The PDK used here is ASAP7 with modified .lib files: the timing, capacitance and power values were changed, while the .lef, .gds and wire RC files are unchanged. All results below are for the modified .lib, and differ from what the original PDK gives.

--- config.mk ---
export PLATFORM = asap7
export DESIGN_NAME = router_out_arb
export DESIGN_NICKNAME = d
export VERILOG_FILES = /design/src/rtl/router_pkg.sv /design/src/rtl/rr_arb3.sv /design/src/rtl/router_out_arb.sv
export SDC_FILE = /design/constraint.sdc
export NUM_CORES = 1
export LEC_CHECK = 0
export BUFFER_PORTS_ARGS = -buffer_cell BUFx2_ASAP7_75t_R
export CORE_ASPECT_RATIO = 0.6
export CORE_MARGIN = 1.2
export CORE_UTILIZATION = 52
export CORNER = TC
export DETAILED_ROUTE_END_ITERATION = 12
export PLACE_DENSITY_LB_ADDON = 0.05
export RECOVER_POWER = 50
export SYNTH_ARGS = -nofsm -noshare
export SYNTH_HDL_FRONTEND = slang
export SYNTH_SLANG_ARGS = --single-unit
export TC_NLDM_LIB_FILES = /design/modified/asap7sc7p5t_AO_RVT_TT_nldm_211120.lib /design/modified/asap7sc7p5t_INVBUF_RVT_TT_nldm_220122.lib /design/modified/asap7sc7p5t_OA_RVT_TT_nldm_211120.lib /design/modified/asap7sc7p5t_SIMPLE_RVT_TT_nldm_211120.lib /design/modified/asap7sc7p5t_SEQ_RVT_TT_nldm_220123.lib
--- constraint.sdc ---
# times in ps, capacitances in fF
create_clock -name clk -period 340 [get_ports clk]
set_input_delay 51 -clock clk [delete_from_list [all_inputs] [get_ports clk]]
set_output_delay 51 -clock clk [all_outputs]
set_load 10 [all_outputs]
--- src/rtl/router_pkg.sv ---
// Shared constants for the router output arbiter: flit width, header codes,
// input port indices and the arbiter FSM encoding.
package router_pkg;

    localparam int unsigned WD_DEFAULT = 40;

    localparam logic [3:0] DEST_X     = 4'b0100;
    localparam logic [3:0] DEST_Y     = 4'b1000;
    localparam logic [3:0] DEST_LOCAL = 4'b0010;

    localparam logic [1:0] PORT_X     = 2'd0;
    localparam logic [1:0] PORT_Y     = 2'd1;
    localparam logic [1:0] PORT_LOCAL = 2'd2;

    typedef enum logic [1:0] {
        StIdle    = 2'd0,
        StBusy    = 2'd1,
        StBlocked = 2'd2
    } arb_state_e;

endpackage

--- src/rtl/rr_arb3.sv ---
// Three-way round-robin winner select: search starts at the port after last_ptr
// in the order x -> y -> local -> x. Purely combinational, one-hot grant.
module rr_arb3
    import router_pkg::*;
(
    input  logic [2:0] req,
    input  logic [1:0] last_ptr,
    output logic [2:0] grant
);

    always_comb begin
        grant = 3'b000;
        case (last_ptr)
            PORT_X: begin
                if (req[1])      grant = 3'b010;
                else if (req[2]) grant = 3'b100;
                else if (req[0]) grant = 3'b001;
            end
            PORT_Y: begin
                if (req[2])      grant = 3'b100;
                else if (req[0]) grant = 3'b001;
                else if (req[1]) grant = 3'b010;
            end
            default: begin
                if (req[0])      grant = 3'b001;
                else if (req[1]) grant = 3'b010;
                else if (req[2]) grant = 3'b100;
            end
        endcase
    end

endmodule

--- src/rtl/router_out_arb.sv ---
// Output-port arbiter: pops matching head flits from the x/y/local input FIFOs
// round-robin and forwards one registered flit per cycle to the next FIFO.
module router_out_arb
    import router_pkg::*;
#(
    parameter int unsigned WD        = WD_DEFAULT,
    parameter logic [3:0]  DEST_CODE = DEST_X
) (
    input  logic          clk,
    input  logic          rst_n,
    input  logic          empty_x,
    input  logic          empty_y,
    input  logic          empty_local,
    input  logic [WD-1:0] head_x,
    input  logic [WD-1:0] head_y,
    input  logic [WD-1:0] head_local,
    input  logic          next_full,
    output logic          rd_x_en,
    output logic          rd_y_en,
    output logic          rd_local_en,
    output logic [WD-1:0] data_out,
    output logic          wr_next_en,
    output logic          blocked,
    output logic [15:0]   flit_cnt
);

    logic [2:0]    req;
    logic [2:0]    arb_grant;
    logic [2:0]    grant;
    logic          grant_en;
    logic [1:0]    last_ptr_q, win_idx;
    logic [WD-1:0] win_head;
    logic [WD-1:0] data_q;
    logic          wr_q;
    logic [15:0]   cnt_q;
    arb_state_e    state_q, state_d;

    assign req[0] = !empty_x     && (head_x[WD-1:WD-4]     == DEST_CODE);
    assign req[1] = !empty_y     && (head_y[WD-1:WD-4]     == DEST_CODE);
    assign req[2] = !empty_local && (head_local[WD-1:WD-4] == DEST_CODE);

    rr_arb3 u_rr_arb3 (
        .req      (req),
        .last_ptr (last_ptr_q),
        .grant    (arb_grant)
    );

    // Reset gates the pop strobes so a FIFO is never popped while in reset.
    assign grant_en = rst_n && !next_full && (|req);
    assign grant    = grant_en ? arb_grant : 3'b000;

    assign rd_x_en     = grant[0];
    assign rd_y_en     = grant[1];
    assign rd_local_en = grant[2];

    always_comb begin
        win_idx  = last_ptr_q;
        win_head = head_local;
        case (grant)
            3'b001: begin
                win_idx  = PORT_X;
                win_head = head_x;
            end
            3'b010: begin
                win_idx  = PORT_Y;
                win_head = head_y;
            end
            3'b100: begin
                win_idx  = PORT_LOCAL;
                win_head = head_local;
            end
            default: ;
        endcase
    end

    always_comb begin
        state_d = StIdle;
        if (|req) begin
            state_d = next_full ? StBlocked : StBusy;
        end
    end

    always_ff @(posedge clk) begin
        if (!rst_n) begin
            data_q     <= '0;
            wr_q       <= 1'b0;
            cnt_q      <= 16'h0000;
            last_ptr_q <= PORT_LOCAL;
            state_q    <= StIdle;
        end else begin
            state_q <= state_d;
            wr_q    <= grant_en;
            if (grant_en) begin
                data_q     <= win_head;
                last_ptr_q <= win_idx;
                cnt_q      <= cnt_q + 16'h0001;
            end
        end
    end

    assign data_out   = data_q;
    assign wr_next_en = wr_q;
    assign flit_cnt   = cnt_q;
    assign blocked    = (state_q == StBlocked);

endmodule

--- asap7_excerpts/config.mk ---
# Some lines of asap7/config.mk
# The design's config.mk overrides what is set with ?=.
export DONT_USE_CELLS          = *x1p*_ASAP7* *xp*_ASAP7*
export DONT_USE_CELLS          += SDF* ICG*
export IO_PLACER_H             ?= M4
export IO_PLACER_V             ?= M5
export MIN_ROUTING_LAYER       ?= M2
export MIN_CLK_ROUTING_LAYER   ?= M4
export MAX_ROUTING_LAYER       ?= M7
--- asap7_excerpts/tech.lef ---
# Some lines of asap7/lef/asap7_tech_1x_201209.lef
LAYER M2
  TYPE ROUTING ;
  DIRECTION HORIZONTAL ;
  WIDTH 0.018 ;
  PITCH 0.045 0.036 ;
END M2
LAYER M3
  TYPE ROUTING ;
  DIRECTION VERTICAL ;
  PITCH 0.036 ;
  WIDTH 0.018 ;
END M3
LAYER M4
  TYPE ROUTING ;
  DIRECTION HORIZONTAL ;
  PITCH 0.048 ;
  WIDTH 0.024 ;
END M4
LAYER M5
  TYPE ROUTING ;
  DIRECTION VERTICAL ;
  PITCH 0.048 ;
  WIDTH 0.024 ;
END M5
LAYER M6
  TYPE ROUTING ;
  DIRECTION HORIZONTAL ;
  PITCH 0.064 ;
  WIDTH 0.032 ;
END M6
LAYER M7
  TYPE ROUTING ;
  DIRECTION VERTICAL ;
  PITCH 0.064 ;
  WIDTH 0.032 ;
  TYPE ROUTING ;
  DIRECTION VERTICAL ;
END M7
# Some lines of asap7/lef/asap7sc7p5t_28_R_1x_220121a.lef
SITE asap7sc7p5t
  CLASS CORE ;
  SIZE 0.054 BY 0.270 ;
END asap7sc7p5t
--- asap7_excerpts/setRC.tcl ---
# Some lines of asap7/setRC.tcl
# Resistance in kohm and capacitance in fF, per um of wire. Final timing uses extracted values instead.
set_layer_rc -layer M2 -resistance 4.62311E-02 -capacitance 1.84542E-01
set_layer_rc -layer M3 -resistance 3.63251E-02 -capacitance 1.53955E-01
set_layer_rc -layer M4 -resistance 2.03083E-02 -capacitance 1.89434E-01
set_layer_rc -layer M5 -resistance 1.93005E-02 -capacitance 1.71593E-01
set_layer_rc -layer M6 -resistance 1.18619E-02 -capacitance 1.76146E-01
set_layer_rc -layer M7 -resistance 1.25311E-02 -capacitance 1.47030E-01
set_wire_rc -signal -resistance 3.23151E-02 -capacitance 1.73323E-01
set_wire_rc -clock -resistance 5.13971E-02 -capacitance 1.44549E-01
--- asap7_excerpts/modified/cells.lib ---
/* modified .lib: these are not the original PDK's values */
/* Excerpt of the modified library that the flow read. Cells: for some kinds of gate, the type with
   the most total area after synthesis of run 1. Some cells of the worst setup path after layout of
   run 1 are included. Delay tables are given for some arcs of that path, cut to the rows and
   columns near its slews and loads. The other tables are samples, cut to their first index points.
   Units and nominal conditions, the same in each file, are given once. Everything else is left out.
   */
/* /design/modified/asap7sc7p5t_AO_RVT_TT_nldm_211120.lib (modified) */
library (asap7sc7p5t_AO_RVT_TT_nldm_211120) {
  delay_model : table_lookup;
  capacitive_load_unit (1,ff);
  leakage_power_unit : "1pW";
  time_unit : "1ps";
  voltage_unit : "1V";
  nom_voltage : 0.7;
  lu_table_template (delay_template_7x7_x1) {
    variable_1 : input_net_transition;
    variable_2 : total_output_net_capacitance;
  }
  power_lut_template (power_template_7x7_x1) {
    variable_1 : input_transition_time;
    variable_2 : total_output_net_capacitance;
  }
  cell (AO221x1_ASAP7_75t_R) {
    area : 0.1458;
    leakage_power () {
      value : 117.231;
    }
    pin (Y) {
      direction : output;
      function : "(A1 * A2) + (B1 * B2) + (C)";
      timing () {
        related_pin : "A1";
        timing_sense : positive_unate;
        timing_type : combinational;
        cell_rise (delay_template_7x7_x1) {
          index_1 ("5, 10");
          index_2 ("0.72, 1.44");
          values ( \
            "17.2936, 19.8638", \
            "18.2667, 20.8346" \
          );
        }
      }
      internal_power () {
        related_pin : "C";
        when : "(!A1 * !A2 * !B1 * !B2)";
        rise_power (power_template_7x7_x1) {
          index_1 ("5, 10");
          index_2 ("0.72, 1.44");
          values ( \
            "0.0861512, 0.0896152", \
            "0.0840813, 0.0873967" \
          );
        }
      }
    }
    pin (A1) {
      direction : input;
      capacitance : 0.410562;
    }
    pin (A2) {
      direction : input;
      capacitance : 0.380717;
    }
    pin (B1) {
      direction : input;
      capacitance : 0.450517;
    }
    pin (B2) {
      direction : input;
      capacitance : 0.42191;
    }
    pin (C) {
      direction : input;
      capacitance : 0.419042;
    }
  }
}
/* /design/modified/asap7sc7p5t_INVBUF_RVT_TT_nldm_220122.lib (modified) */
library (asap7sc7p5t_INVBUF_RVT_TT_nldm_211120) {
  lu_table_template (delay_template_7x7_x1) {
    variable_1 : input_net_transition;
    variable_2 : total_output_net_capacitance;
  }
  cell (BUFx2_ASAP7_75t_R) {
    area : 0.0729;
    leakage_power () {
      value : 75.0343;
    }
    pin (Y) {
      direction : output;
      function : "A";
      timing () {
        related_pin : "A";
        timing_sense : positive_unate;
        timing_type : combinational;
        cell_fall (delay_template_7x7_x1) {
          index_1 ("5, 10");
          index_2 ("5.76, 11.52");
          values ( \
            "25.1737, 34.2712", \
            "26.7788, 35.8768" \
          );
        }
      }
    }
    pin (A) {
      direction : input;
      capacitance : 0.523593;
    }
  }
  cell (INVx1_ASAP7_75t_R) {
    area : 0.04374;
    leakage_power () {
      value : 33.7648;
    }
    pin (Y) {
      direction : output;
      function : "!A";
      timing () {
        related_pin : "A";
        timing_sense : negative_unate;
        timing_type : combinational;
        cell_rise (delay_template_7x7_x1) {
          index_1 ("5, 10, 20");
          index_2 ("0.72, 1.44, 2.88");
          values ( \
            "4.3515, 6.19999, 9.81256", \
            "5.4806, 7.31802, 10.9071", \
            "7.30372, 9.61922, 13.3337" \
          );
        }
      }
    }
    pin (A) {
      direction : input;
      capacitance : 0.762511;
    }
  }
}
/* /design/modified/asap7sc7p5t_OA_RVT_TT_nldm_211120.lib (modified) */
library (asap7sc7p5t_OA_RVT_TT_nldm_211120) {
  lu_table_template (delay_template_7x7_x1) {
    variable_1 : input_net_transition;
    variable_2 : total_output_net_capacitance;
  }
  cell (OA21x2_ASAP7_75t_R) {
    area : 0.10206;
    leakage_power () {
      value : 126.254;
    }
    pin (Y) {
      direction : output;
      function : "(A1 * B) + (A2 * B)";
      timing () {
        related_pin : "A1";
        timing_sense : positive_unate;
        timing_type : combinational;
        cell_rise (delay_template_7x7_x1) {
          index_1 ("5, 10, 20");
          index_2 ("1.44, 2.88, 5.76");
          values ( \
            "13.6727, 16.0633, 20.2125", \
            "14.6585, 17.0475, 21.1916", \
            "16.8043, 19.157, 23.3084" \
          );
        }
      }
    }
    pin (A1) {
      direction : input;
      capacitance : 0.63234;
    }
    pin (A2) {
      direction : input;
      capacitance : 0.666776;
    }
    pin (B) {
      direction : input;
      capacitance : 0.652826;
    }
  }
}
/* /design/modified/asap7sc7p5t_SIMPLE_RVT_TT_nldm_211120.lib (modified) */
library (asap7sc7p5t_SIMPLE_RVT_TT_nldm_211120) {
  lu_table_template (delay_template_7x7_x1) {
    variable_1 : input_net_transition;
    variable_2 : total_output_net_capacitance;
  }
  power_lut_template (power_template_7x7_x1) {
    variable_1 : input_transition_time;
    variable_2 : total_output_net_capacitance;
  }
  cell (AND3x1_ASAP7_75t_R) {
    area : 0.08748;
    leakage_power () {
      value : 75.57;
    }
    pin (Y) {
      direction : output;
      function : "(A * B * C)";
      timing () {
        related_pin : "C";
        timing_sense : positive_unate;
        timing_type : combinational;
        cell_fall (delay_template_7x7_x1) {
          index_1 ("20, 40");
          index_2 ("2.88, 5.76");
          values ( \
            "18.2747, 24.4374", \
            "21.9961, 28.1789" \
          );
        }
      }
      internal_power () {
        related_pin : "C";
        rise_power (power_template_7x7_x1) {
          index_1 ("5, 10");
          index_2 ("0.72, 1.44, 2.88");
          values ( \
            "0.0788428, 0.0822821, 0.0859786", \
            "0.0762502, 0.0795318, 0.0832505" \
          );
        }
      }
    }
    pin (A) {
      direction : input;
      capacitance : 0.57796;
    }
    pin (B) {
      direction : input;
      capacitance : 0.541955;
    }
    pin (C) {
      direction : input;
      capacitance : 0.541244;
    }
  }
  cell (NAND2x1_ASAP7_75t_R) {
    area : 0.08748;
    leakage_power () {
      value : 51.0919;
    }
    pin (Y) {
      direction : output;
      function : "(!A) + (!B)";
      timing () {
        related_pin : "A";
        timing_sense : negative_unate;
        timing_type : combinational;
        cell_rise (delay_template_7x7_x1) {
          index_1 ("5, 10");
          index_2 ("0.72, 1.44, 2.88");
          values ( \
            "10.3771, 13.3413, 19.1228", \
            "12.0925, 15.154, 20.9162" \
          );
        }
      }
    }
    pin (A) {
      direction : input;
      capacitance : 0.821852;
    }
    pin (B) {
      direction : input;
      capacitance : 0.821975;
    }
  }
  cell (NOR2x1_ASAP7_75t_R) {
    area : 0.08748;
    leakage_power () {
      value : 64.8296;
    }
    pin (Y) {
      direction : output;
      function : "(!A * !B)";
      timing () {
        related_pin : "A";
        timing_sense : negative_unate;
        timing_type : combinational;
        cell_rise (delay_template_7x7_x1) {
          index_1 ("5, 10, 20");
          index_2 ("0.72, 1.44, 2.88");
          values ( \
            "5.60268, 7.29635, 10.6329", \
            "6.51035, 8.2174, 11.5713", \
            "7.95149, 9.85099, 13.2229" \
          );
        }
      }
    }
    pin (A) {
      direction : input;
      capacitance : 1.01137;
    }
    pin (B) {
      direction : input;
      capacitance : 1.02735;
    }
  }
  cell (OR3x1_ASAP7_75t_R) {
    area : 0.08748;
    leakage_power () {
      value : 107.677;
    }
    pin (Y) {
      direction : output;
      function : "(A) + (B) + (C)";
    }
    pin (A) {
      direction : input;
      capacitance : 0.721641;
    }
    pin (B) {
      direction : input;
      capacitance : 0.674736;
    }
    pin (C) {
      direction : input;
      capacitance : 0.675085;
    }
  }
  cell (OR5x1_ASAP7_75t_R) {
    area : 0.11664;
    pin (Y) {
      direction : output;
      function : "(A) + (B) + (C) + (D) + (E)";
      timing () {
        related_pin : "E";
        timing_sense : positive_unate;
        timing_type : combinational;
        cell_fall (delay_template_7x7_x1) {
          index_1 ("5, 10");
          index_2 ("0.72, 1.44, 2.88");
          values ( \
            "42.2482, 46.4868, 53.2237", \
            "43.273, 47.4774, 54.2533" \
          );
        }
      }
    }
    pin (A) {
      direction : input;
      capacitance : 0.630326;
    }
    pin (B) {
      direction : input;
      capacitance : 0.572994;
    }
    pin (C) {
      direction : input;
      capacitance : 0.570967;
    }
    pin (D) {
      direction : input;
      capacitance : 0.571736;
    }
    pin (E) {
      direction : input;
      capacitance : 0.617252;
    }
  }
  cell (XNOR2x2_ASAP7_75t_R) {
    area : 0.16038;
    leakage_power () {
      value : 167.941;
    }
    pin (Y) {
      direction : output;
      function : "(A * B) + (!A * !B)";
      timing () {
        related_pin : "A";
        timing_sense : positive_unate;
        timing_type : combinational;
        when : "B";
        cell_rise (delay_template_7x7_x1) {
          index_1 ("5, 10, 20");
          index_2 ("1.44, 2.88, 5.76");
          values ( \
            "13.8533, 16.1913, 20.2063", \
            "14.5838, 16.9214, 20.9372", \
            "16.006, 18.3359, 22.3367" \
          );
        }
      }
    }
    pin (A) {
      direction : input;
      capacitance : 0.87539;
    }
    pin (B) {
      direction : input;
      capacitance : 0.846313;
    }
  }
}
/* /design/modified/asap7sc7p5t_SEQ_RVT_TT_nldm_220123.lib (modified) */
library (asap7sc7p5t_SEQ_RVT_TT_nldm_220123) {
  lu_table_template (delay_template_7x7) {
    variable_1 : input_net_transition;
    variable_2 : total_output_net_capacitance;
  }
  power_lut_template (passive_power_template_7x1) {
    variable_1 : input_transition_time;
  }
  cell (DFFHQNx1_ASAP7_75t_R) {
    area : 0.2916;
    leakage_power () {
      value : 213.655;
    }
    pin (QN) {
      direction : output;
      function : "IQN";
      timing () {
        related_pin : "CLK";
        timing_sense : non_unate;
        timing_type : rising_edge;
        cell_fall (delay_template_7x7) {
          index_1 ("10, 20, 40");
          index_2 ("2.88, 5.76");
          values ( \
            "53.4011, 64.3366", \
            "56.2798, 67.218", \
            "61.2322, 72.1723" \
          );
        }
      }
    }
    pin (CLK) {
      direction : input;
      capacitance : 0.588673;
      internal_power () {
        when : "(!D * !QN)";
        fall_power (passive_power_template_7x1) {
          index_1 ("5, 10");
          values ( \
            "0.608267, 0.604629" \
          );
        }
      }
    }
    pin (D) {
      direction : input;
      capacitance : 0.692939;
    }
    ff (IQN,IQNN) {
      clocked_on : "CLK";
      next_state : "!D";
    }
  }
}
The following results are with the modified .lib, not the original.
# --- After elaboration in Yosys (flattened, before gate mapping) ---
# Cells that the tools add are included.
# Widths: inputs -> output; s select.
totals:
  elab_cells: 42
  reg_bits: 61
  in_bits: 126
classes:
  reduce_logical: 14
  eq_ne: 8
  n_mux: 14
  addsub: 1
ops:
  columns: ["op", "count"]
  rows:
  - ["$pmux 40 s2", 1]
  - ["$mux 3", 8]
  - ["$add 16x1->16 const B", 1]
  - ["$eq 4x3->1 const B", 3]
  - ["$pmux 2 s3", 1]
  - ["$pmux 3 s2", 1]
  - ["$logic_and 1x1->1", 5]
  - ["$logic_not 1->1", 4]
  - ["$mux 2", 2]
  - ["$reduce_and 2->1", 2]
  - ["$eq 3x1->1 const B", 1]
  - ["$eq 3x2->1 const B", 1]
  - ["$eq 3x3->1 const B", 1]
  - ["$reduce_bool 3->1", 1]
  - ["$reduce_or 3->1", 1]
  - ["$eq 2x1->1 const B", 1]
  - ["$eq 2x2->1 const B", 1]
  - ["$logic_not 2->1", 1]
  - ["$mux 1", 1]

# --- Depth between registers and ports, before layout ---
# Gate-level depths: netlist of run 1.
depth:
  ltp_word: 10
  mapped_depth: 8

# --- Modules after synthesis ---
# From an unflattened synthesis of run 1, not the netlist that was laid out.
hier_totals:
  cells_unflattened: 461
  area_unflattened_um2: 54.179
by_module_without_submodules:
  columns: ["module", "seq_area_each_um2", "cells_per_inst", "n_inst", "area_each_um2"]
  rows:
  - ["router_out_arb", 17.788, 451, 1, 53.246]
  - ["rr_arb3", 0.000, 10, 1, 0.933]

# --- Worst setup path before layout of run 1 ---
# OpenSTA, ideal clock, no wires.
synth_path:
  path_kind: "input to output"
  from: "input port head_local[39]"
  to: "output port rd_local_en"
  stages: 8
  path_buffers: 3
  required_time_ps: 289.0
  arrival_ps: 228.5
  slack_ps: 60.5
  path_cell_list: "OR2x2 > OR3x1 > AO21x1 > BUFx3 > INVx1 > BUFx4f > BUFx4f > AND2x2"
synth_via:
  elab_chain_cells: 7
synth_rtl:
  columns: ["item", "line", "text"]
  rows:
  - ["start: declaration", "router_out_arb.sv:16", "input logic [WD-1:0] head_local,"]
  - ["$eq 4x3->1 *", "router_out_arb.sv:40", "assign req[2] = !empty_local && (head_local[WD-1:WD-4] == DEST_CODE);"]
  - ["$logic_and 1x1->1 *", "router_out_arb.sv:40", null]
  - ["$mux 3", "rr_arb3.sv:27", "else if (req[2]) grant = 3'b100;"]
  - ["$mux 3", "rr_arb3.sv:26", "else if (req[1]) grant = 3'b010;"]
  - ["$mux 3", "rr_arb3.sv:25", "if (req[0]) grant = 3'b001;"]
  - ["$pmux 3 s2", "rr_arb3.sv:13", "case (last_ptr)"]
  - ["$mux 3 *", "router_out_arb.sv:50", "assign grant = grant_en ? arb_grant : 3'b000;"]
  - ["end: declaration", "router_out_arb.sv:20", "output logic rd_local_en,"]
# Mark *: on every way between the ends. The rest lies on a longest branch, timed or not.

# --- Worst setup path in the final report of run 1 ---
layout_path:
  from: "register last_ptr_q[0]"
  to: "output port rd_y_en"
layout_via:
  elab_chain_cells: 3
layout_rtl:
  columns: ["item", "line", "text"]
  rows:
  - ["start: declaration", "router_out_arb.sv:31", "logic [1:0] last_ptr_q, win_idx;"]
  - ["start signal: assignment", "router_out_arb.sv:95", "last_ptr_q <= win_idx;"]
  - ["$eq 2x1->1 / $logic_not 2->1 (equally long branches)", "rr_arb3.sv:13", null]
  - ["$pmux 3 s2 *", "rr_arb3.sv:13", null]
  - ["$mux 3 *", "router_out_arb.sv:50", null]
  - ["end: declaration", "router_out_arb.sv:19", "output logic rd_y_en,"]
# Marks and branches as above.

# --- Use of the excerpt's cells after synthesis of run 1 ---
synth_cells_by_type:
  columns: ["lib_cell", "count", "total_area_um2"]
  rows:
  - ["DFFHQNx1", 61, 17.788]
  - ["AO221x1", 33, 4.811]
  - ["AND3x1", 47, 4.112]
  - ["INVx1", 65, 2.843]
  - ["BUFx2", 28, 2.041]
  - ["OR3x1", 11, 0.962]
  - ["OA21x2", 9, 0.919]
  - ["XNOR2x2", 5, 0.802]
  - ["OR5x1", 5, 0.583]
  - ["NOR2x1", 5, 0.437]
  - ["NAND2x1", 3, 0.262]
  - ["types not in the excerpt (16)", 128, 12.743]
  - ["all cells", 400, 48.304]

# --- Cell delays on the worst setup path of the routed design of run 1 ---
# Loads are pin plus wire capacitance. Wire resistance can move a delay away from a plain table lookup.
layout_path_start:
  path_kind: "register to output"
  launch_clock_arrival_ps: 57.6
layout_path_arcs:
  columns: ["lib_cell", "arc", "edges", "input_wire_delay_ps", "input_slew_ps", "fanout", "load_cap_fF", "arc_delay_ps"]
  rows:
  - ["DFFHQNx1", "CLK -> QN", "rise -> fall", 0.0, 21.9, 5, 4.87, 63.9]
  - ["AND2x2", "B -> Y", "fall -> fall", 0.7, 44.5, 1, 0.80, 19.8]
  - ["OR5x1", "E -> Y", "fall -> fall", 0.1, 5.8, 2, 1.51, 46.9]
  - ["AND3x1", "C -> Y", "fall -> fall", 0.1, 20.6, 5, 3.46, 19.2]
  - ["AND2x2", "B -> Y", "fall -> fall", 0.4, 18.4, 2, 1.27, 15.2]
  - ["BUFx2", "A -> Y", "fall -> fall", 0.1, 6.2, 1, 10.60, 32.0]
layout_capture:
  arrival_ps: 257.9
  required_time_ps: 289.0
  slack_ps: 31.1

The following results are with the modified .lib, not the original.
==> metrics, run 1 <==
Yosys top cell by area DFFHQNx1; area of the multi-input gates ~25 sq um; clock sinks 61; global-route wire length before repair between 2000 and 2500 microns; Port Buffers 186; Slew Viols, Final 0; Post-Route WL about 1400 microns; Final nets around 700; Mapped Area 48.3 sq um; Die Y around 10 microns; Worst Setup Path Type register to output port; CTS root buf BUFx4; Pleak ~46 nW; register area between 15 and 20 sq um; WL/cell 2.16 microns; pin count of the biggest net entering global routing 58; Critical Path Max Stage Delay 64 ps; CP Launch Type register; CTS tree built; vias per inst 7.42; Post-Layout Inst Area 63.0 sq um; Placer Congestion 0.554; crit path max fanout 5; Max Fclk 3.24 GHz; routed length on M4 228 microns; gr ovfl total 0; max-cap violations 0; Fin. Hold Viols 0; placeable core area ~90 sq um; starting DRC count in detailed routing about 180; CP Data Arrival Time 258 ps; first-pass detailed-route iteration total 4; status finished, final reports clean; Sum Neg Setup Slack 0 ps; Longest Clk Path Bufs 2; die area 146 sq um; HPWL Detailed 1010 microns; sequential share of the synthesized area 36.8%; syn avg cell area between 0.1 and 0.15 sq um; clk slew on worst S/H paths 22 ps; postcts setup bufs 0; Cells after Synth 400; FF+latch count, synth 61; Rel. slew slack 51.0%; die extent in x 14.8 microns; Yosys cell types 27; top-area cell type share of the netlist area 36.8%; final setup fails 0; Antenna Violating Nets Remaining 0; Placement Rows 27; share of cells above drive strength 1 a little over two fifths; all-layer global routing usage 11.0%; Starting Density 53.6%; worst slew pin tran 157 ps; Yosys Warn Count 1; cell family with most CP delay simple AND/OR/NAND/NOR gates; Layout Skew 3.60 ps; Crit path top cell by count AND2x2; Hold/Removal Path Class input pin to register; Overall Power roughly 0.00044 W; RSZ-0062 raised after global routing no; CTS H-tree depth 3; M2 wire length 510 microns; commonest non-fill, non-tap cell in the layout BUFx2; Post-DP Area a little over 60 sq um; PwrDens 6970 nW/um^2; routed vias 4675; commonest non-fill, non-tap cells in the layout 189 x BUFx2, 65 x INVx1, 61 x DFFHQNx1; dominant cells by area after synthesis DFFHQNx1 37%, AO221x1 10%, AND3x1 8.5%; critical-path cell list AND2x2 -> OR5x1 -> AND3x1 -> AND2x2 -> BUFx2; CTS buffer count 9; Worst Path Buf+Inv 1; # fillers 530; maximum vdd drop 1.99 mV; Post-CTS Resized 0; fin crit share between 90% and 100%; M3 routed WL 518 microns; Mapped Nets 526; Inserted Diodes 0; Period minus WS final 309 ps; WP data required 289 ps; vias in the first global route 4344; worst-skew pair later-pin latency 58 ps; hold buffers post-CTS 0; Ports ~190; residual DRC count 0; CP max-delay cell DFFHQNx1; Area growth syn-to-layout 30.4%; crit path capture type output port
worst paths after layout:
| kind | from | endpoint | slack, ps | cells after the start |
|---|---|---|---|---|
| setup / recovery | last_ptr_q[0]$_SDFFE_PN0P_ | rd_y_en | 31 | 5 |
| hold / removal | rst_n | flit_cnt[13]$_SDFFE_PN0P_ | 15 | 3 |
| setup reg to reg | flit_cnt[0]$_SDFFE_PN0P_ | flit_cnt[13]$_SDFFE_PN0P_ | 79 | 5 |
| hold reg to reg | data_out[37]$_SDFFE_PN0P_ | data_out[37]$_SDFFE_PN0P_ | 46 | 2 |
kinds of logic after synthesis:
kind of cell | count (synthesis) | share of synthesized area [%]
AO/OA/AOI/OAI | 104 | 24.6
XOR/XNOR | 5 | 1.66
buffers and inverters | 99 | 11.4
flip-flops | 61 | 36.8
AND/OR/NAND/NOR | 131 | 25.4
per-stage QoR:
| step | hold WS [ps] | setup WS, ps | utilization [%] | std cells |
|---|---|---|---|---|
| 3_5_place_dp | 46.0 | 68.1 | 68.2 | 614 |
| 2_1_floorplan | 49.0 | 60.5 | - | 400 |
| 4_1_cts | 13.8 | 31.5 | 69.9 | 630 |
| 5_1_grt | 13.6 | 22.4 | 69.9 | 630 |
| 3_3_place_gp | 45.4 | 69.6 | 68.2 | 614 |
| 6_report | 15.2 | 31.1 | 69.9 | 630 |
power breakdown:
group	internal, W	switching (W)
Sequential	0.000229	0.00000132
Combinational	0.0000279	0.0000345
Clock	0.0000554	0.0000905
Total	0.000313	0.000126
sequential cells by signal, indices dropped and copies added (netlist names):
name        count
data_out       40
wr_next_en      1
flit_cnt       16
state_q         2
last_ptr_q      2
area by class of cell:
cell class                      count  share of cell area (%)
Multi-Input combinational cell    240                    39.7
Inverter                           65                    4.51
Tap cell                           54                    2.50
Clock buffer                       12                    2.06
Sequential cell                    61                    28.2
Clock inverter                      4                   0.417
Timing Repair Buffer              194                    22.6
tightest hold or removal path: cells and delay by family:
family | cells | cell delay, ps
AOI/OAI and AO/OA | 1 | 8
buffers and inverters | 2 | 26
layer usage:
| metal | vias up | share of wire [%] | track usage [%] |
|---|---|---|---|
| M4 | 103 | 17 | 7.89 |
| M7 | - | 0 | 0 |
| M6 | 0 | 0 | 0 |
| M3 | 416 | 38 | 17.8 |
| M5 | 0 | 7.5 | 5.11 |
| M2 | 2374 | 37 | 24.1 |
| M1 | 1782 | - | - |
cell usage after synthesis:
| master | n |
|---|---|
| OA22x2 | 1 |
| BUFx3 | 3 |
| AOI21x1 | 2 |
| OR2x2 | 7 |
| BUFx6f | 1 |
| AND3x1 | 47 |
| AO22x1 | 3 |
| AO21x1 | 47 |
| AND4x1 | 33 |
| OR5x1 | 5 |
| DFFHQNx1 | 61 |
| INVx1 | 65 |
| NAND2x1 | 3 |
| OAI21x1 | 4 |
| XNOR2x2 | 5 |
| BUFx2 | 28 |
| OA211x2 | 1 |
| NOR3x1 | 1 |
| AND2x2 | 10 |
| OR3x1 | 11 |
| NOR2x1 | 5 |
| OA21x2 | 9 |
| AO221x1 | 33 |
| BUFx4f | 2 |
| OR4x1 | 8 |
| AND3x2 | 1 |
| AOI211x1 | 4 |
Note: power is estimated with default switching activity, not from simulation.
==> inputs of run 2 (changes only) <==
--- a/config.mk
+++ b/config.mk
@@ -8,10 +8,10 @@
 export BUFFER_PORTS_ARGS = -buffer_cell BUFx2_ASAP7_75t_R
 export CORE_ASPECT_RATIO = 0.6
 export CORE_MARGIN = 1.2
-export CORE_UTILIZATION = 52
+export CORE_UTILIZATION = 48
 export CORNER = TC
 export DETAILED_ROUTE_END_ITERATION = 12
-export PLACE_DENSITY_LB_ADDON = 0.05
+export PLACE_DENSITY = 0.84
 export RECOVER_POWER = 50
 export SYNTH_ARGS = -nofsm -noshare
 export SYNTH_HDL_FRONTEND = slang
==> constraint.sdc (replaced) <==
# times in ps, capacitances in fF
create_clock -name clk -period 306 [get_ports clk]
set_input_delay 45.9 -clock clk [delete_from_list [all_inputs] [get_ports clk]]
set_output_delay 45.9 -clock clk [all_outputs]
set_load 10 [all_outputs]
The following results are with the modified .lib, not the original.
==> run 2 against run 1 <==
Compared with the run above: design area grew 1.3%; routed wire length shrank 0.22%; highest routed layer unchanged; cell count grew 0.79%; critical path depth is the same; first-iteration DRC count shrank 8.2%; sequential power grew 11%; flip-flop and latch count is the same; sequential share of layout area shrank 0.37 points; via count shrank 0.19%; non-clock buffer count grew 3; total power grew 18%.
==> metrics, run 2 (synthesis results as in run 1) <==
clock sinks 61 (unchanged); final setup fails 0 (unchanged); share of cells above drive strength 1 42.7% (was 42.4%); Sum Neg Setup Slack 0 ps (unchanged); Pleak 47.2 nW (was 46.3 nW); status finished, final reports clean (unchanged); placeable core area 97.6 sq um (was 90.1 sq um); Die Y 10.2 microns (was 9.87 microns); Starting Density 49.5% (was 53.6%); CTS buffer count 9 (unchanged); CP max-delay cell DFFHQNx1 (unchanged); Final nets 700 (was 697); Antenna Violating Nets Remaining 0 (unchanged); Ports 187 (unchanged); vias in the first global route 4261 (was 4344); fin crit share between 90% and 100%; Period minus WS final ~300 ps; Rel. slew slack 49.4% (was 51.0%); residual DRC count 0 (unchanged); Longest Clk Path Bufs 2 (unchanged); Fin. Hold Viols 0 (unchanged); Crit path top cell by count AND2x2 (unchanged); Area growth syn-to-layout 32.1% (was 30.4%); all-layer global routing usage 10.3% (was 11.0%); Worst Path Buf+Inv 1 (unchanged); crit path max fanout 5 (unchanged); Inserted Diodes 0 (unchanged); reg-to-reg startpoint flit_cnt[0]$_SDFFE_PN0P_ (unchanged); gr ovfl total 0 (unchanged); Hold/Removal Path Class input pin to register (unchanged); CP Data Arrival Time 252 ps (was 258 ps); CP Launch Type register (unchanged); Worst Setup Path Type register to output port (unchanged); die extent in x 15.4 microns (was 14.8 microns); vias per inst 7.35 (was 7.42); die area 156 sq um (was 146 sq um); cell family with most CP delay simple AND/OR/NAND/NOR gates (unchanged); critical-path cell list AND2x2 -> OR5x1 -> AND3x1 -> AND2x2 -> BUFx2 (unchanged); commonest non-fill, non-tap cell in the layout BUFx2 (unchanged); internal reg-to-reg setup slack 46 ps (was 79 ps); Placer Congestion 0.546 (was 0.554); pin count of the biggest net entering global routing 58 (unchanged); Port Buffers 186 (unchanged); crit path capture type output port (unchanged); HPWL Detailed 1040 microns (was 1010 microns); Post-DP Area 61.7 sq um (was 61.5 sq um); Placement Rows 28 (was 27); Post-Route WL 1360 microns (about the same); PwrDens 8100 nW/um^2 (was 6970 nW/um^2); Hold Startpoint rst_n (unchanged); WP data required 260 ps (was 289 ps); worst slew pin tran 162 ps (was 157 ps); hold_ws 8.53 ps (was 15.2 ps); Setup crit start last_ptr_q[1]$_SDFFE_PN1P_ (was last_ptr_q[0]$_SDFFE_PN0P_); commonest non-fill, non-tap cells in the layout 189 x BUFx2, 65 x INVx1, 61 x DFFHQNx1 (unchanged); Slew Viols, Final 0 (unchanged); Critical Path Max Stage Delay 59 ps (was 64 ps); maximum vdd drop 2.42 mV (was 1.99 mV); clk slew on worst S/H paths 22 ps (about the same); WL/cell 2.14 microns (was 2.16 microns); first-pass detailed-route iteration total 4 (unchanged); worst-skew pair later-pin latency 58 ps (about the same); CTS H-tree depth 3 (unchanged); Post-Layout Inst Area 63.8 sq um (was 63.0 sq um); Layout Skew 3.34 ps (was 3.60 ps); max FFs per register 40 (unchanged); starting DRC count in detailed routing 168 (was 183); global-route wire length before repair 2040 microns (was 2080 microns); max-cap violations 0 (unchanged); CTS tree built (unchanged); routed vias 4666 (was 4675); CTS root buf BUFx4 (unchanged); Max Fclk 3.36 GHz
## run 2: changes by cell type in the layout (fill, tap and decap cells not counted), sizes merged
cell / change
INV: -2
BUF: +5
## run 2: layout make-up
cell class,instances,area [sq um]
Multi-Input combinational cell,240,25.0
Sequential cell,61,17.8
Clock inverter,2,0.146
Clock buffer,14,1.88
Tap cell,56,1.63
Fill cell,524,33.8
Timing Repair Buffer,197,14.5
Inverter,65,2.84
## run 2: worst register-to-register path, stage delays in order (launching register included)
cell and delay [ps]:
DFFHQNx1 63, OR3x1 45, OR4x1 47, AO21x1 38, OR4x1 45, AOI211x1 11
## run 2: what timing repair did
item | 4_1_cts | 5_1_grt
setup buffers | 0 | 2
resized for setup | 0 | 0
hold buffers | 0 | 0
endpoints found under the hold margin | 0 | 0
setup endpoints to repair | 0 | 1
## run 2: metrics by stage
step / utilization (%) / setup WS (ps) / cells / power (W)
4_1_cts: 65.3 / 3.79 / 633 / 0.000519
5_1_grt: 65.4 / -0.410 / 635 / 0.000530
3_5_place_dp: 63.2 / 39.9 / 617 / 0.000336
3_3_place_gp: 63.2 / 42.5 / 617 / 0.000335
6_report: 65.4 / 8.04 / 635 / 0.000517
2_1_floorplan: - / 36.7 / 400 / 0.000307
## run 2: path summary, 6_finish.rpt
| path | cells past startpoint | end |
|---|---|---|
| setup / recovery | 5 | rd_y_en |
| hold / removal | 3 | flit_cnt[13]$_SDFFE_PN0P_ |
| setup reg to reg | 5 | flit_cnt[13]$_SDFFE_PN0P_ |
| hold reg to reg | 2 | data_out[39]$_SDFFE_PN0P_ |
## run 2: layer usage
| layer | track usage, % | up-vias | wire, microns |
|---|---|---|---|
| M5 | 3.89 | 0 | 86 |
| M6 | 0 | 0 | 0 |
| M7 | 0 | - | 0 |
| M2 | 22.5 | 2309 | 486 |
| M4 | 7.41 | 98 | 262 |
| M1 | - | 1788 | - |
| M3 | 17.3 | 471 | 522 |
## run 2: power breakdown
group | leakage (nW) | total, W | internal [W] | switching, W
combinational | 33.2 | 0.0000696 | 0.0000311 | 0.0000384
sequential | 12.4 | 0.000256 | 0.000255 | 0.00000145
clock | 1.48 | 0.000191 | 0.0000913 | 0.0000999
total | 47.2 | 0.000517 | 0.000377 | 0.000140
==> inputs of run 3 (changes only) <==
--- a/config.mk
+++ b/config.mk
@@ -8,12 +8,14 @@
 export BUFFER_PORTS_ARGS = -buffer_cell BUFx2_ASAP7_75t_R
 export CORE_ASPECT_RATIO = 0.6
 export CORE_MARGIN = 1.2
-export CORE_UTILIZATION = 48
+export CORE_UTILIZATION = 49
 export CORNER = TC
 export DETAILED_ROUTE_END_ITERATION = 12
 export PLACE_DENSITY = 0.84
 export RECOVER_POWER = 50
 export SYNTH_ARGS = -nofsm -noshare
 export SYNTH_HDL_FRONTEND = slang
+export SYNTH_HIERARCHICAL = 1
+export SYNTH_MINIMUM_KEEP_SIZE = 0
 export SYNTH_SLANG_ARGS = --single-unit
 export TC_NLDM_LIB_FILES = /design/modified/asap7sc7p5t_AO_RVT_TT_nldm_211120.lib /design/modified/asap7sc7p5t_INVBUF_RVT_TT_nldm_220122.lib /design/modified/asap7sc7p5t_OA_RVT_TT_nldm_211120.lib /design/modified/asap7sc7p5t_SIMPLE_RVT_TT_nldm_211120.lib /design/modified/asap7sc7p5t_SEQ_RVT_TT_nldm_220123.lib
The following results are with the modified .lib, not the original.
==> run 3 against run 2 <==
Compared with the run above: critical path depth up 3; total power down 0.39%; flip-flop and latch count unchanged; highest routed layer unchanged.
==> metrics, run 3 <==
top-area cell type share of the netlist area 32.8% (was 36.8%); starting DRC count in detailed routing 111 (was 168); worst-skew pair later-pin latency 59 ps (was 58 ps); residual DRC count 0 (unchanged); Post-Route WL 1480 microns (was 1360 microns); Layout Skew 4.15 ps (was 3.34 ps); Yosys top cell by area DFFHQNx1 (unchanged); reg-to-reg startpoint flit_cnt[4]$_SDFFE_PN0P_ (was flit_cnt[0]$_SDFFE_PN0P_); RR Endpoint flit_cnt[13]$_SDFFE_PN0P_ (unchanged); RSZ-0062 raised after global routing no; fin crit share 96.5% (was 97.4%); post-synthesis xor/xnor area fraction 0.888% (was 1.66%); WP data required 260 ps (about the same); Area growth syn-to-layout 27.0% (was 32.1%); Placement Rows 29 (was 28); crit path capture type output port (unchanged); first-pass detailed-route iteration total 4 (unchanged); gr ovfl total 0 (unchanged); Starting Density 51.3% (was 49.5%); main combinational cell family by area after synthesis compound AO/OA/AOI/OAI gates (was simple AND/OR/NAND/NOR gates); Crit path top cell by count BUFx2 (was AND2x2); Post-CTS Resized 0 (unchanged); max-cap violations 0 (unchanged); Pleak 52.3 nW (was 47.2 nW); Mapped Area 54.2 sq um (was 48.3 sq um); register area 17.8 sq um (unchanged); Hold Startpoint next_full (was rst_n); Psw 0.000142 W (was 0.000140 W); Simple-Gate Fraction of Synth Area 19.7% (was 25.4%); HPWL Detailed 1140 microns (was 1040 microns); Hold/Removal Path Class input pin to register (unchanged); Yosys Warn Count 33 (was 1); Post-synth ARST share 0% (unchanged); max FFs per register 40 (unchanged); vias in the first global route 4689 (was 4261); CP max-delay cell OR4x1 (was DFFHQNx1); most frequent cell after synthesis INVx1 (unchanged); critical-path cell list BUFx2 -> OR4x1 -> OR2x2 -> BUFx3 -> AO21x1 -> INVx1 -> AND2x2 -> BUFx2 (was AND2x2 -> OR5x1 -> AND3x1 -> AND2x2 -> BUFx2); CTS buffer count 9 (unchanged); worst slew pin tran 154 ps (was 162 ps); Mapped Nets 587 (was 526); all-layer global routing usage 10.3% (about the same); hold buffers post-CTS 0 (unchanged); syn avg cell area 0.118 sq um (was 0.121 sq um); vias per inst 7.47 (was 7.35); placeable core area 106 sq um (was 97.6 sq um); Comb pwr share 14.9% (was 13.5%); Slew Viols, Final 0 (unchanged); Cells after Synth 461 (was 400); CTS H-tree depth 3 (unchanged); Die Y 10.5 microns (was 10.2 microns); Internal Pwr Total 0.000373 W (was 0.000377 W); die extent in x 16.0 microns (was 15.4 microns); commonest non-fill, non-tap cell in the layout BUFx2 (unchanged); final setup fails 0 (unchanged); Port Buffers 186 (unchanged); Setup crit start head_local[39] (was last_ptr_q[1]$_SDFFE_PN1P_); WL/cell 2.16 microns (was 2.14 microns); Ports 187 (unchanged); maximum vdd drop 2.40 mV (was 2.42 mV); Main synth FF type DFFHQNx1 (unchanged); Switching Share 27.6% (was 27.0%); utilization after layout 65.1% (was 65.4%); adder-cell area share of the yosys netlist 0% (unchanged); hold depth 3 (unchanged); internal reg-to-reg setup slack 42 ps (was 46 ps); commonest non-fill, non-tap cells in the layout 189 x BUFx2, 73 x INVx1, 61 x DFFHQNx1 (was 189 x BUFx2, 65 x INVx1, 61 x DFFHQNx1); Yosys cell types 30 (was 27); Rel. slew slack 52.0% (was 49.4%); routed vias 5092 (was 4666); dominant cells by area after synthesis DFFHQNx1 33%, AO22x1 13%, BUFx2 6.5% (was DFFHQNx1 37%, AO221x1 10%, AND3x1 8.5%); Antenna Violating Nets Remaining 0 (unchanged); M3 routed WL 596 microns (was 522 microns); CTS root buf BUFx4 (unchanged); global-route wire length before repair 2260 microns (was 2040 microns); M2 wire length 526 microns (was 486 microns); status finished, final reports clean (unchanged); Period minus WS final 295 ps (was 298 ps); Sum Neg Setup Slack 0 ps (unchanged); Hold Path End state_q[1]$_SDFF_PN0_ (was flit_cnt[13]$_SDFFE_PN0P_); clock sinks 61 (unchanged); postcts setup bufs 0 (unchanged); routed length on M4 232 microns (was 262 microns); # fillers 607 (was 524); Synth top cells by count 73 x INVx1, 61 x DFFHQNx1, 52 x AO22x1, 48 x BUFx2, 36 x AO21x1 (was 65 x INVx1, 61 x DFFHQNx1, 47 x AND3x1, 47 x AO21x1); crit path max fanout 12 (was 5); FF-to-FF path depth 5 (unchanged); Critical Path Max Stage Delay 39 ps (was 59 ps); die area 168 sq um (was 156 sq um); clk slew on worst S/H paths 21 ps (was 22 ps); Fin. Hold Viols 0 (unchanged); Placer Congestion 0.577 (was 0.546); Max Fclk 3.39 GHz (was 3.36 GHz); Longest Clk Path Bufs 2 (unchanged); CP Launch Type input pin (was register); Worst Setup Path Type input pin to output port (was register to output port); CTS tree built (unchanged); Clk network pwr share 35.6% (was 37.0%); Final nets 746 (was 700); FF+latch count, synth 61 (unchanged); area of the multi-input gates 29.4 sq um (was 25.0 sq um); CP Data Arrival Time 249 ps (was 252 ps); share of cells above drive strength 1 47.8% (was 42.7%); register share of total power 49.5% (was 49.6%); PwrDens 7480 nW/um^2 (was 8100 nW/um^2); Inserted Diodes 0 (unchanged); Compound-Gate Fraction of Synth Area 33.7% (was 24.6%); pin count of the biggest net entering global routing 47 (was 58); sequential share of the synthesized area 32.8% (was 36.8%)
## run 3: logic make-up (layout without fill, tap and decap cells)
group           after synthesis  after routing
buf+inv                     124            287
flops                        61             61
simple gates                118            118
xor+xnor                      3              3
compound gates              155            155
## run 3: metrics by stage
| stage | std cells | area, sq um | worst slack [ps] | power, W | hold slack [ps] |
|---|---|---|---|---|---|
| detailed placement | 667 | 67.0 | 1.26 | 0.000342 | 47.2 |
| CTS | 682 | 68.8 | 11.2 | 0.000517 | 8.22 |
| finish | 682 | 68.8 | 10.7 | 0.000515 | 10.5 |
| global placement | 667 | 67.0 | 4.33 | 0.000341 | 46.4 |
| global route | 682 | 68.8 | 5.06 | 0.000527 | 7.74 |
| floorplan | 461 | 54.2 | 0.514 | 0.000313 | 44.7 |
## run 3: per-layer routing
metal | part of all wire [%] | global-route usage, % | up-vias
M1 | - | - | 1953
M2 | 36 | 22.1 | 2513
M3 | 40 | 17.9 | 487
M4 | 16 | 5.96 | 139
M5 | 8.2 | 4.69 | 0
M6 | 0 | 0 | 0
M7 | 0 | 0 | -
## run 3: area by class of cell
type / count / share of cell area [%]
multi-input combinational: 276 / 42.8
sequential: 61 / 25.9
timing repair buffer: 198 / 21.5
inverter: 74 / 4.73
tap: 58 / 2.46
clock buffer: 12 / 2.39
clock inverter: 3 / 0.297
## run 3: worst max-delay path, delay by kind of cell
family,cells,cell delay (ps)
buffers and inverters,4,97
AO/OA/AOI/OAI,1,17
AND/OR/NAND/NOR,3,85
## run 3: power by group through the flow
stage          Clock (W)  Sequential [W]  Combinational, W
2_1_floorplan          0        0.000266         0.0000470
3_3_place_gp           0        0.000266         0.0000752
3_5_place_dp           0        0.000266         0.0000761
4_1_cts         0.000186        0.000255         0.0000762
5_1_grt         0.000193        0.000255         0.0000795
6_report        0.000183        0.000255         0.0000765
## run 3: worst max-delay path by stage
stage	endpoint	slack (ps)	cells after the start
2_1_floorplan	data_out[17]$_SDFFE_PN0P_	0.5	11
4_1_cts	rd_local_en	11	8
5_1_grt	rd_local_en	5	8
3_5_place_dp	data_out[14]$_SDFFE_PN0P_	1	11
6_report	rd_local_en	11	8
3_3_place_gp	data_out[21]$_SDFFE_PN0P_	4	11
